===== config.mk =====
export PLATFORM = asap7
export DESIGN_NAME = instr_encoder_loader_flat
export DESIGN_NICKNAME = d
export VERILOG_FILES = /design/src/rtl/instr_encoder_loader_if.sv /design/src/rtl/instr_encoder_loader.sv /design/src/flat_wrapper.sv
export SDC_FILE = /design/constraint.sdc
export NUM_CORES = 1
export LEC_CHECK = 0
export BUFFER_PORTS_ARGS = -buffer_cell BUFx3_ASAP7_75t_R
export CORE_UTILIZATION = 45
export CORNER = BC
export DETAILED_ROUTE_END_ITERATION = 6
export PLACE_DENSITY = 0.79
export RECOVER_POWER = 25
export SETUP_SLACK_MARGIN = 2.0
export SLEW_MARGIN = 30
export SYNTH_ARGS = -nofsm -noshare
export SYNTH_HDL_FRONTEND = slang
export SYNTH_SLANG_ARGS = --single-unit

===== constraint.sdc =====
# times in ps, capacitances in fF
create_clock -name clk -period 190 [get_ports clk]
set_clock_uncertainty 20 [all_clocks]
set_input_delay 57 -clock clk [delete_from_list [all_inputs] [get_ports clk]]
set_output_delay 57 -clock clk [all_outputs]
set_load 0.5 [all_outputs]

===== src/rtl/instr_encoder_loader_if.sv =====
// Field-bundle handshake and instruction-memory write port of the encoder/loader.
// master = stimulus/host side, slave = loader.
interface instr_encoder_loader_if #(
    parameter int ADDR_W = 6
);
    logic              in_valid;
    logic              in_ready;
    logic              in_last;
    logic [1:0]        fmt;
    logic [6:0]        opcode;
    logic [4:0]        rd;
    logic [4:0]        rs1;
    logic [4:0]        rs2;
    logic [2:0]        funct3;
    logic [6:0]        funct7;
    logic [31:0]       imm;
    logic              mem_we;
    logic [ADDR_W-1:0] mem_addr;
    logic [31:0]       mem_wdata;

    modport master (
        output in_valid, in_last, fmt, opcode, rd, rs1, rs2, funct3, funct7, imm,
        input  in_ready, mem_we, mem_addr, mem_wdata
    );

    modport slave (
        input  in_valid, in_last, fmt, opcode, rd, rs1, rs2, funct3, funct7, imm,
        output in_ready, mem_we, mem_addr, mem_wdata
    );
endinterface


===== src/rtl/instr_encoder_loader.sv =====
// Packs decoded RV32I fields into R/I/S/U words and streams them into instruction memory.
// Optional INSTR_ENC_CHECK_EN: drop bundles whose opcode[1:0] != 2'b11 and flag err.
module instr_encoder_loader #(
    parameter int DEPTH  = 64,
    parameter int ADDR_W = $clog2(DEPTH)
) (
    input  logic                   clk,
    input  logic                   rst_n,
    input  logic                   start,
    instr_encoder_loader_if.slave  bus,
    output logic [ADDR_W:0]        word_count,
    output logic                   done,
    output logic                   full,
    output logic                   err
);
    typedef enum logic [1:0] {IDLE, LOAD, DONE} state_t;

    state_t            state, state_nxt;
    logic [ADDR_W-1:0] wr_ptr;
    logic              accept, legal, write, at_end, finish, start_ok;

    function automatic logic [31:0] encode(
        input logic [1:0]  fmt,
        input logic [6:0]  opcode,
        input logic [4:0]  rd,
        input logic [4:0]  rs1,
        input logic [4:0]  rs2,
        input logic [2:0]  funct3,
        input logic [6:0]  funct7,
        input logic [31:0] imm
    );
        logic [31:0] w;
        case (fmt)
            2'b00:   w = {funct7, rs2, rs1, funct3, rd, opcode};
            2'b01:   w = {imm[11:0], rs1, funct3, rd, opcode};
            2'b10:   w = {imm[11:5], rs2, rs1, funct3, imm[4:0], opcode};
            default: w = {imm[31:12], rd, opcode};
        endcase
        return w;
    endfunction

    assign bus.in_ready = (state == LOAD) && !full;
    assign accept       = bus.in_valid && bus.in_ready;
    assign start_ok     = start && (state != LOAD);
`ifdef INSTR_ENC_CHECK_EN
    assign legal        = (bus.opcode[1:0] == 2'b11);
`else
    assign legal        = 1'b1;
`endif
    assign write        = accept && legal;
    assign at_end       = write && (wr_ptr == ADDR_W'(DEPTH - 1));
    // A rejected bundle carrying in_last still closes the session.
    assign finish       = accept && (bus.in_last || at_end);

    always_ff @(posedge clk or negedge rst_n) begin
        if (!rst_n) state <= IDLE;
        else        state <= state_nxt;
    end

    always_comb begin
        state_nxt = state;
        case (state)
            IDLE, DONE: if (start)  state_nxt = LOAD;
            LOAD:       if (finish) state_nxt = DONE;
            default:    state_nxt = IDLE;
        endcase
    end

    always_ff @(posedge clk or negedge rst_n) begin
        if (!rst_n) begin
            bus.mem_we    <= 1'b0;
            bus.mem_addr  <= '0;
            bus.mem_wdata <= '0;
            wr_ptr        <= '0;
            word_count    <= '0;
            done          <= 1'b0;
            full          <= 1'b0;
        end else begin
            bus.mem_we <= write;
            done       <= finish;
            if (start_ok) begin
                wr_ptr     <= '0;
                word_count <= '0;
                full       <= 1'b0;
            end else if (write) begin
                bus.mem_addr  <= wr_ptr;
                bus.mem_wdata <= encode(bus.fmt, bus.opcode, bus.rd, bus.rs1, bus.rs2,
                                        bus.funct3, bus.funct7, bus.imm);
                wr_ptr        <= wr_ptr + ADDR_W'(1);
                word_count    <= word_count + (ADDR_W + 1)'(1);
                if (at_end) full <= 1'b1;
            end
        end
    end

`ifdef INSTR_ENC_CHECK_EN
    always_ff @(posedge clk or negedge rst_n) begin
        if (!rst_n)                 err <= 1'b0;
        else if (start_ok)          err <= 1'b0;
        else if (accept && !legal)  err <= 1'b1;
    end
`else
    assign err = 1'b0;
`endif
endmodule


===== src/flat_wrapper.sv =====
// flat-port wrapper written by rule: the top's interface ports become plain ports
module instr_encoder_loader_flat 
#(
    parameter int DEPTH  = 64,
    parameter int ADDR_W = $clog2(DEPTH)
)
  (clk, rst_n, start, word_count, done, full, err, bus_in_valid, bus_in_last, bus_fmt, bus_opcode, bus_rd, bus_rs1, bus_rs2, bus_funct3, bus_funct7, bus_imm, bus_in_ready, bus_mem_we, bus_mem_addr, bus_mem_wdata);
  instr_encoder_loader_if #(.ADDR_W(ADDR_W)) bus_i ();
  input  logic clk;
  input  logic rst_n;
  input  logic start;
  output logic [ADDR_W:0] word_count;
  output logic done;
  output logic full;
  output logic err;
  input wire logic [$bits(bus_i.in_valid)-1:0] bus_in_valid;
  input wire logic [$bits(bus_i.in_last)-1:0] bus_in_last;
  input wire logic [$bits(bus_i.fmt)-1:0] bus_fmt;
  input wire logic [$bits(bus_i.opcode)-1:0] bus_opcode;
  input wire logic [$bits(bus_i.rd)-1:0] bus_rd;
  input wire logic [$bits(bus_i.rs1)-1:0] bus_rs1;
  input wire logic [$bits(bus_i.rs2)-1:0] bus_rs2;
  input wire logic [$bits(bus_i.funct3)-1:0] bus_funct3;
  input wire logic [$bits(bus_i.funct7)-1:0] bus_funct7;
  input wire logic [$bits(bus_i.imm)-1:0] bus_imm;
  output wire logic [$bits(bus_i.in_ready)-1:0] bus_in_ready;
  output wire logic [$bits(bus_i.mem_we)-1:0] bus_mem_we;
  output wire logic [$bits(bus_i.mem_addr)-1:0] bus_mem_addr;
  output wire logic [$bits(bus_i.mem_wdata)-1:0] bus_mem_wdata;
  assign bus_i.in_valid = bus_in_valid;
  assign bus_i.in_last = bus_in_last;
  assign bus_i.fmt = bus_fmt;
  assign bus_i.opcode = bus_opcode;
  assign bus_i.rd = bus_rd;
  assign bus_i.rs1 = bus_rs1;
  assign bus_i.rs2 = bus_rs2;
  assign bus_i.funct3 = bus_funct3;
  assign bus_i.funct7 = bus_funct7;
  assign bus_i.imm = bus_imm;
  assign bus_in_ready = bus_i.in_ready;
  assign bus_mem_we = bus_i.mem_we;
  assign bus_mem_addr = bus_i.mem_addr;
  assign bus_mem_wdata = bus_i.mem_wdata;
  instr_encoder_loader #(.DEPTH(DEPTH), .ADDR_W(ADDR_W)) u_core (.clk(clk), .rst_n(rst_n), .start(start), .bus(bus_i), .word_count(word_count), .done(done), .full(full), .err(err));
endmodule

-- Yosys cells after proc, flatten, opt, wreduce, memory -nomap -nowiden
Cells that the tools add are included.
- input bits: 71
- register bits: 56
- word-level logic and storage cells: 45
- output and inout port bits: 50
- muxes and demuxes: 11
- $add $sub $neg: 2
- equal/unequal tests: 8
- reduce and logical (&&, ||, !) cells: 15
- bitwise logic cells: 1
- operator list (cell ; number):
    $pmux W32 S3 ; 1
    $mux W7 ; 2
    $mux W6 ; 2
    $add A7 B1 Y7 const B ; 1
    $add A6 B1 Y6 const B ; 1
    $eq A6 B6 Y1 const B ; 1
    $reduce_and A2 Y1 ; 3
    $logic_and A1 B1 Y1 ; 5
    $eq A2 B1 Y1 const B ; 2
    $eq A2 B2 Y1 const B ; 2
    $logic_not A2 Y1 ; 2
    $mux W2 ; 2
    $ne A2 B1 Y1 const B ; 2
    $pmux W2 S2 ; 1
    $reduce_bool A2 Y1 ; 2
    $mux W1 ; 3
    $ne A2 B2 Y1 const B ; 1
    $reduce_or A2 Y1 ; 1
    $logic_not A1 Y1 ; 1
    $logic_or A1 B1 Y1 ; 1
    $not A1 Y1 ; 1

-- Depth between registers and ports, before layout
Gate-level depths: netlist of the first run.
- word-level depth: 8
- gate-level depth with buffers: 6
- gate-level depth less buffers: 5

-- Least setup slack after synthesis of the first run
No wires, ideal clock.
- path kind: register -> register
- from: reg u_core.wr_ptr[0]
- to: reg u_core.wr_ptr[3]
- buffers on the path: 1
- data arrival time: 159.0 ps
- required time: 155.4 ps
- cell stages (with the launch flop): 6
- library setup time: 14.6 ps
- slack: -3.6 ps
- clock period less this slack: 193.6 ps
- cell sequence: DFFASRHQNx1 > OR3x1 > OR4x1 > BUFx3 > XOR2x2 > AND2x2
- longest elaborated chain between the ends: 3
- ends and longest elaborated chain (item ; line ; RTL):
    start: declaration ; instr_encoder_loader.sv:19 ; logic [ADDR_W-1:0] wr_ptr;
    start signal: assignment ; instr_encoder_loader.sv:89 ; wr_ptr <= wr_ptr + ADDR_W'(1);
    $add A6 B1 Y6 ; instr_encoder_loader.sv:89 ;
    $mux W6 ; instr_encoder_loader.sv:85 ; end else if (write) begin
    $mux W6 ; instr_encoder_loader.sv:81 ; if (start_ok) begin
Every way passes these cells. The select of a mux whose other input is x is not followed.
A chain may end at the register's enable or synchronous reset.

-- Worst setup path in the final report of the first run
- from: reg u_core.full
- to: out bus_in_ready
- longest elaborated chain between the ends: 2
- ends and longest elaborated chain (item ; line ; RTL):
    start: declaration ; instr_encoder_loader.sv:13 ; output logic full,
    start signal: assignment ; instr_encoder_loader.sv:77 ; full <= 1'b0;
    start signal: assignment ; instr_encoder_loader.sv:84 ; full <= 1'b0;
    start signal: assignment ; instr_encoder_loader.sv:91 ; if (at_end) full <= 1'b1;
    $logic_not A1 Y1 ; instr_encoder_loader.sv:42 ; assign bus.in_ready = (state == LOAD) && !full;
    $logic_and A1 B1 Y1 ; instr_encoder_loader.sv:42 ;
    end: declaration ; flat_wrapper.sv:26 ; output wire logic [$bits(bus_i.in_ready)-1:0] bus_in_ready;
Every way passes these cells.

==> results.cfg, run 1 <==
[timing]
min_period_ps = 225
slew_violations = 0
rsz0062_at_grt = yes
finalCritPeriodShare_pct = 118
max_freq_mhz = 4450
hold_slack_ps = 8.63
setup_viol = 71
tns_ps = -733
timing_hold_violations_final = 0
final.setup.worst_slack_ps = -34.5
relSlewSlack_pct = 73.3
worstMarginPinSlew_ps = 85.5

[synth]
synthCells = 345
yosysMostFrequentCell = INVx1
netlist_area_um2 = 45.5
yosysSeqAreaShare_pct = 46.7
yosysTopAreaCell = DFFASRHQNx1
syn_avg_cell_area_um2 = 0.132
synth_top_area_share_pct = 46.7
synthTopCellsByCount = INVx1, DFFASRHQNx1, AO21x1, NAND2x1, OA211x2
synth_cell_types = 31
synth-seq-cells = 56
ys.flop_type = DFFASRHQNx1
synth_area_leaders = DFFASRHQNx1, INVx1, AO21x1, OA211x2, NAND2x1
yosys_warnings = 1
synthArstFlopShare_pct = 100

[power_and_ir_drop]
comb_power_share_pct = 58.0
power.clock.fraction_pct = 11.1
pwr-share-seq_pct = 30.9
ir_drop_mv = 14.6
p_total_mw = 2.41
p_leak_nw = 43.6
p_sw_share_pct = 30.2
switchingPower_mw = 0.729
powerDensity_nw_per_um2 = 33700
internal_power_mw = 1.68

[placement]
dpl.hpwl_um = 795
port_buffers = 119
dpl_cell_area_um2 = 62.0
dp_slack_ps = -14.9
place_inst = 605
place_congestion = 0.568

[clock_network]
cts_tree = built
root_buffer = BUFx2
cts_buffers = 5
insertion_delay_ps = 43
clock_path_buffers = 2
h-tree-depth = 2
path_clk_slew_ps = 36
cts_sinks = 56

[floorplan]
pin_count = 121
initial_core_util_pct = 46.9
fp.dieW_um = 12.1
die_h_um = 12.1
coreArea_um2 = 97.1
die_area_um2 = 145
rows = 36

[setup_path]
cp_common_cell = BUFx3
worst_path_max_delay_cell = DFFASRHQNx1
r2r_slack_ps = -18
crit_start = u_core.full$_DFFE_PN0P_
reg2reg_from = u_core.state[1]$_DFFE_PN0P_
path_cells = NAND2x2, BUFx3, NOR2x1, BUFx3
crit_buf_inv = 2
worstSetupEndpointType = output pin
critPathMaxStageDelay_ps = 54
crit_arrival_ps = 148
cp-start-kind = flop
path_max_fanout = 2
r2r_cells = 7
worstSetupPathType = reg2out
r2r-end = u_core.bus.mem_wdata[29]$_DFFE_PN0P_
required_ps = 113
cp_top_family = flip-flops

[final_layout]
drive_gt1_share_pct = 53.8
layout.cells.non_filler = 683
fin_nets = 681
final_area_um2 = 71.7
diodes = 0
area_growth_pct = 57.6
final_core_util_pct = 73.9

[drt]
drtIter0Drc = 42
vias = 3959
wl_mm = 1.09
antenna_left = 0
viasPerCell = 5.80
routedWlPerCell_um = 1.60
drc_errors = 0
first_pass_iters = 2

[global_routing]
grt_pass1_wl_mm = 1.69
track_usage_pct = 8.70
grt-ovfl-total = 0
grt_pass1_vias = 3832
grt_start_max_net_pins = 25

[hold_path]
min_path_type = in2async

[outcome]
status = finished with violations
violations = negative setup slack

[job]
drv_cap = 0
==> repair_timing <==
action / CTS / global route
setup endpoints to repair: 63 / 105
setup buffers: 31 / 33
resized for setup: 23 / 35
pin swaps: 17 / 16
gates cloned: 6 / 1
hold buffers: 1 / 0
endpoints found under the hold margin: 22 / 0
==> state kept, by name, indices dropped and copies added, names as in the netlist <==
| name | cells |
|---|---|
| u_core.state | 2 |
| u_core.bus.mem_we | 1 |
| u_core.full | 1 |
| u_core.done | 1 |
| u_core.bus.mem_addr | 6 |
| u_core.wr_ptr | 6 |
| u_core.bus.mem_wdata | 32 |
| u_core.word_count | 7 |
==> power by group through the flow <==
stage | Sequential [mW] | Clock (mW) | Combinational (mW)
4_1_cts | 0.749 | 0.269 | 1.18
3_5_place_dp | 0.770 | 0 | 0.979
3_3_place_gp | 0.768 | 0 | 0.968
6_report | 0.746 | 0.267 | 1.40
5_1_grt | 0.755 | 0.281 | 1.46
2_1_floorplan | 0.768 | 0 | 0.563
==> worst max-delay path by stage <==
stage	end	slack, ps	cells past startpoint
CTS	bus_in_ready	-33	4
floorplan	u_core.wr_ptr[3]$_DFFE_PN0P_	-1	5
global route	bus_in_ready	-39	4
global placement	u_core.state[0]$_DFFE_PN0P_	-13	6
detailed placement	u_core.state[0]$_DFFE_PN0P_	-15	6
finish	bus_in_ready	-35	4
==> cells in the final DEF, fill, tap and decap left out <==
cell type / Yosys / layout
BUFx8: 0 / 1
AND2x2: 18 / 10
BUFx12: 0 / 2
AOI21x1: 2 / 2
BUFx4f: 1 / 1
AO21x2: 1 / 2
AND3x2: 1 / 1
NAND2x2: 1 / 8
OR4x2: 1 / 2
DFFASRHQNx1: 56 / 56
TIELOx1: 1 / 1
BUFx2: 11 / 8
BUFx6f: 1 / 21
OA211x2: 22 / 22
OAI21x1: 13 / 13
XNOR2x1: 1 / 1
OR3x1: 12 / 12
INVx4: 0 / 1
OR4x1: 2 / 1
BUFx3: 5 / 191
NOR2x1: 3 / 2
OR5x1: 2 / 2
OR2x2: 15 / 15
AND3x1: 18 / 18
INVx8: 0 / 1
AO21x1: 33 / 32
OR3x2: 1 / 1
INVx6: 0 / 1
TIEHIx1: 1 / 56
XOR2x2: 1 / 1
INVx2: 0 / 5
XNOR2x2: 2 / 2
BUFx12f: 2 / 5
NOR2x2: 0 / 1
OA21x2: 19 / 19
AND2x4: 0 / 8
INVx1: 70 / 65
NAND2x1: 28 / 21
==> per-layer routing <==
layer | global-route usage, % | vias up | wire (um)
M5 | 3.48 | 0 | 57
M3 | 17.4 | 234 | 536
M2 | 18.0 | 2104 | 383
M4 | 3.88 | 52 | 114
M7 | 0 | - | 0
M6 | 0 | 0 | 0
M1 | - | 1569 | -
==> cell families after synthesis <==
kind of cell,count (synthesis),synth area share (%)
flops,56,46.7
xor+xnor,4,1.44
other cells,2,0.192
buf+inv,91,11.3
compound gates,90,20.3
simple gates,102,20.1
==> final cells by class <==
class	count	area (um^2)
Inverter	71	3.28
Sequential cell	56	21.2
Multi-Input combinational cell	196	20.0
Timing Repair inverter	2	0.204
Clock buffer	8	1.01
Fill cell	508	25.4
Tie cell	57	2.49
Tap cell	72	2.10
Timing Repair Buffer	221	21.4
Note: power is estimated with default switching activity, not from simulation.
==> run 2, diff against run 1 <==
--- a/config.mk
+++ b/config.mk
@@ -8,6 +8,7 @@
 export BUFFER_PORTS_ARGS = -buffer_cell BUFx3_ASAP7_75t_R
 export CORE_UTILIZATION = 45
 export CORNER = BC
+export CTS_BUF_LIST = BUFx8_ASAP7_75t_R
 export DETAILED_ROUTE_END_ITERATION = 6
 export PLACE_DENSITY = 0.79
 export RECOVER_POWER = 25
==> run 2 against run 1 <==
  * The run still ends with negative setup slack unresolved
  * Wire length down 3.4%
  * Via count decreased by 2.8%
  * Clock power up 7.5%
  * Combinational power is 14% lower
  * Global-route usage decreased by 0.21 points
  * Flip-flop and latch count unchanged
  * Die area unchanged
  * Non-clock buffer count is 36 lower
  * Final area decreased by 4.1%
  * Utilization fell by 3.0 points
  * Final cell count down 5.1%
==> results.cfg, run 2 (synthesis results as in run 1) <==
[outcome]
status = finished with violations
violations = negative setup slack

[timing]
relSlewSlack_pct = 74.0
min_period_ps = 214
rsz0062_at_grt = yes
hold_slack_ps = 6.70
setup_viol = 53
worstMarginPinSlew_ps = 83.3
timing_hold_violations_final = 0
max_freq_mhz = 4680
final.setup.worst_slack_ps = -23.7
finalCritPeriodShare_pct = 112
slew_violations = 0

[setup_path]
worstSetupEndpointType = output pin
cp_top_family = flip-flops
worst_path_max_delay_cell = DFFASRHQNx1
crit_arrival_ps = 137
r2r-end = u_core.bus.mem_wdata[31]$_DFFE_PN0P_
cp_common_cell = BUFx3
path_cells = NAND2x2, BUFx3, NOR2x1, BUFx3
required_ps = 113
path_max_fanout = 2
cp-start-kind = flop
crit_buf_inv = 2
critPathMaxStageDelay_ps = 49
r2r_cells = 7
worstSetupPathType = reg2out
r2r_slack_ps = -16
reg2reg_from = u_core.state[1]$_DFFE_PN0P_

[final_layout]
largest_register = u_core.bus.mem_wdata
regArea_um2 = 21.2
area_growth_pct = 51.1
layout_commonest_cell = BUFx3
drive_gt1_share_pct = 51.2
diodes = 0
largest_reg_flops = 32
top_regs = u_core.bus.mem_wdata: 32 flops, u_core.word_count: 7 flops
most-common-layout-cells = BUFx3, INVx1, DFFASRHQNx1, TIEHIx1, AO21x1
final_area_um2 = 68.8
fin_nets = 646
fillCellCount = 534
multi_input_area_um2 = 20.0

[power_and_ir_drop]
powerDensity_nw_per_um2 = 32800
p_leak_nw = 41.1
ir_drop_mv = 11.7
p_total_mw = 2.26

[floorplan]
initial_core_util_pct = 46.9
coreArea_um2 = 97.1
die_h_um = 12.1
die_area_um2 = 145
pin_count = 121
rows = 36
fp.dieW_um = 12.1

[placement]
place_congestion = 0.568
port_buffers = 119
dpl_cell_area_um2 = 62.0
dp_slack_ps = -14.9
dpl.hpwl_um = 795

[global_routing]
grt_pass1_vias = 3752
grt_pass1_wl_mm = 1.65
grt_start_max_net_pins = 25
track_usage_pct = 8.50
grt-ovfl-total = 0

[clock_network]
cts_tree = built
cts_buffers = 5
cts_sinks = 56
h-tree-depth = 2
root_buffer = BUFx8
clock_path_buffers = 2
insertion_delay_ps = 37
path_clk_slew_ps = 14
ctsHoldBuffers = 0

[hold_path]
min_path_type = in2async

[drt]
vias = 3850
viasPerCell = 5.94
drtIter0Drc = 79
drc_errors = 0
routedWlPerCell_um = 1.63
first_pass_iters = 2
antenna_left = 0
wl_mm = 1.06

[job]
drv_cap = 0
-- run 2: through the flow --
stage | util (%) | instances | setup TNS [ps]
2_1_floorplan | - | 400 | -1.70
3_3_place_gp | 63.9 | 605 | -318
3_5_place_dp | 63.9 | 605 | -380
4_1_cts | 67.0 | 631 | -350
5_1_grt | 70.8 | 648 | -572
6_report | 70.8 | 648 | -418
-- run 2: metal layers --
metal,global-route usage (%),wire [um],up-vias
M4,3.83,111,53
M2,17.7,374,2063
M3,16.8,511,235
M5,3.42,58,0
M6,0,0,0
M7,0,0,-
M1,-,-,1499
-- run 2: worst max-delay path by stage --
stage,from,to,cells past startpoint
after global routing,u_core.full$_DFFE_PN0P_,bus_in_ready,4
after detailed placement,bus_in_valid,u_core.state[0]$_DFFE_PN0P_,6
after floorplan,u_core.wr_ptr[0]$_DFFE_PN0P_,u_core.wr_ptr[3]$_DFFE_PN0P_,5
after CTS,u_core.full$_DFFE_PN0P_,bus_in_ready,4
after global placement,bus_in_valid,u_core.state[0]$_DFFE_PN0P_,6
final,u_core.full$_DFFE_PN0P_,bus_in_ready,4
-- run 2: area by class of cell --
class	instances	share of cell area (%)
timing repair buffer	185	26.5
clock inverter	2	0.170
timing repair inverter	3	0.466
tap	72	3.05
clock buffer	6	1.53
inverter	71	4.75
tie	57	3.63
multi-input combinational	196	29.1
sequential	56	30.9
-- run 2: worst reg2reg max path: cells and delay by family, from the launching register on --
| kind | cells | stage delay [ps] |
|---|---|---|
| AOI/OAI and AO/OA | 1 | 7 |
| buffers and inverters | 3 | 55 |
| DFF | 1 | 50 |
| and+or+nand+nor | 3 | 63 |
-- run 2: timing repair --
action | CTS | global route
setup endpoints to repair | 17 | 65
gates cloned | 4 | 3
setup buffers | 14 | 16
gates resized for setup | 13 | 44
pin swaps | 11 | 11
-- run 2: power by group --
part           switching [mW]  internal (mW)  total (mW)
sequential             0.0957          0.669       0.764
combinational           0.467          0.740        1.21
clock                   0.140          0.147       0.287
total                   0.703           1.56        2.26
==> run 3, diff against run 2 <==
--- a/config.mk
+++ b/config.mk
@@ -10,7 +10,7 @@
 export CORNER = BC
 export CTS_BUF_LIST = BUFx8_ASAP7_75t_R
 export DETAILED_ROUTE_END_ITERATION = 6
-export PLACE_DENSITY = 0.79
+export PLACE_DENSITY = 0.76
 export RECOVER_POWER = 25
 export SETUP_SLACK_MARGIN = 2.0
 export SLEW_MARGIN = 30
==> constraint.sdc (replaced) <==
# times in ps, capacitances in fF
create_clock -name clk -period 213 [get_ports clk]
set_clock_uncertainty 20 [all_clocks]
set_input_delay 63.9 -clock clk [delete_from_list [all_inputs] [get_ports clk]]
set_output_delay 63.9 -clock clk [all_outputs]
set_load 0.5 [all_outputs]
==> run 3 against run 2 <==
  * The run now ends clean
  * Wire length decreased by 11%
  * Register-to-register slack improved by 24 ps
  * Critical path depth decreased by 1
  * Die area unchanged
  * Sequential power decreased by 11%
  * Critical endpoint unchanged
  * Largest cell class unchanged
  * Highest routed layer unchanged
==> results.cfg, run 3 (synthesis results as in run 1) <==
[timing]
hold_slack_ps = 14.9
relSlewSlack_pct = 69.6
finalCritPeriodShare_pct = 97.5
min_period_ps = 208
max_freq_mhz = 4810
rsz0062_at_grt = yes
timing_hold_violations_final = 0
slew_violations = 0
setup_viol = 0
tns_ps = 0
worstMarginPinSlew_ps = 97.3

[drt]
routedWlPerCell_um = 1.55
first_pass_iters = 3
drtIter0Drc = 70
antenna_left = 0
vias = 3486
wl_um = 942
drc_errors = 0
viasPerCell = 5.73

[setup_path]
required_ps = 129
path_max_fanout = 6
cp-start-kind = flop
worstSetupEndpointType = output pin
worstSetupPathType = reg2out
r2r_slack_ps = 7
crit_arrival_ps = 124

[placement]
port_buffers = 119
place_inst = 594
dpl.hpwl_um = 785
place_congestion = 0.545

[floorplan]
coreArea_um2 = 97.1
pin_count = 121
initial_core_util_pct = 46.9
fp.dieW_um = 12.1
die_h_um = 12.1
rows = 36
die_area_um2 = 145

[final_layout]
multi_input_area_um2 = 19.0
fillCellCount = 569
area_growth_pct = 37.3
largest_reg_flops = 32
drive_gt1_share_pct = 44.8
most-common-layout-cells = BUFx3, INVx1, DFFASRHQNx1, TIEHIx1, AO21x1
layout_commonest_cell = BUFx3
top_regs = u_core.bus.mem_wdata: 32 flops, u_core.word_count: 7 flops
largest_register = u_core.bus.mem_wdata
regArea_um2 = 21.2
fin_nets = 606
layout.cells.non_filler = 608
diodes = 0

[power_and_ir_drop]
p_total_mw = 1.77
p_leak_nw = 33.7
ir_drop_mv = 10.0
powerDensity_nw_per_um2 = 28300

[clock_network]
root_buffer = BUFx8
clock_path_buffers = 2
cts_buffers = 5
path_clk_slew_ps = 15
cts_sinks = 56
insertion_delay_ps = 38
cts_tree = built
ctsHoldBuffers = 0
h-tree-depth = 2

[hold_path]
min_path_type = in2async

[outcome]
status = completed

[global_routing]
grt-ovfl-total = 0
grt_start_max_net_pins = 29
track_usage_pct = 8.12
grt_pass1_wl_mm = 1.58
grt_pass1_vias = 3560

[job]
drv_cap = 0
==> run 3: final cells by class <==
| type | instances | share of cell area [%] |
|---|---|---|
| sequential | 56 | 34.0 |
| multi-input combinational | 196 | 30.4 |
| timing repair buffer | 148 | 21.4 |
| inverter | 71 | 5.06 |
| tie | 57 | 3.99 |
| tap | 72 | 3.36 |
| clock buffer | 5 | 1.40 |
| clock inverter | 3 | 0.350 |
==> run 3: path summary, 6_finish.rpt <==
path,cells after the start,startpoint,to
min in group clk,1,u_core.bus.mem_wdata[27]$_DFFE_PN0P_,u_core.bus.mem_wdata[27]$_DFFE_PN0P_
worst min-delay path,1,rst_n,u_core.bus.mem_wdata[2]$_DFFE_PN0P_
worst max register to register,6,u_core.full$_DFFE_PN0P_,u_core.bus.mem_wdata[9]$_DFFE_PN0P_
max in group asynchronous,2,rst_n,u_core.word_count[3]$_DFFE_PN0P_
worst min register to register,1,u_core.bus.mem_wdata[27]$_DFFE_PN0P_,u_core.bus.mem_wdata[27]$_DFFE_PN0P_
worst max-delay path,3,u_core.state[0]$_DFFE_PN0P_,bus_in_ready
==> run 3: layer usage <==
metal	routed length, um	GRT usage, %	vias to the layer above	share of wire [%]
M1	-	-	1419	-
M2	342	16.9	1813	36
M3	439	15.7	205	47
M4	119	4.91	49	13
M5	40	2.41	0	4.2
M6	0	0	0	0
M7	0	0	-	0
==> run 3: per-stage QoR <==
step	util, %	worst slack, ps	cell area (um^2)
final	64.4	5.30	62.5
after global routing	64.4	-0.312	62.5
after CTS	64.1	3.84	62.2
after detailed placement	62.7	-4.97	60.9
after global placement	62.7	-3.49	60.9
after floorplan	-	13.4	47.9
==> run 3: what timing repair did <==
item,CTS,global route
setup endpoints to repair,1,13
setup buffers,3,3
pin swaps,1,0
gates resized for setup,0,2
==> run 3: power by group <==
part	internal (mW)	switching [mW]	total (mW)
Clock	0.114	0.132	0.246
Sequential	0.596	0.0819	0.678
Combinational	0.502	0.344	0.846
Total	1.21	0.557	1.77
==> run 3: critical path: stages, from the launching register on <==
cell	delay, ps
DFFASRHQNx1	44
BUFx3	20
NOR2x1	9
BUFx3	13
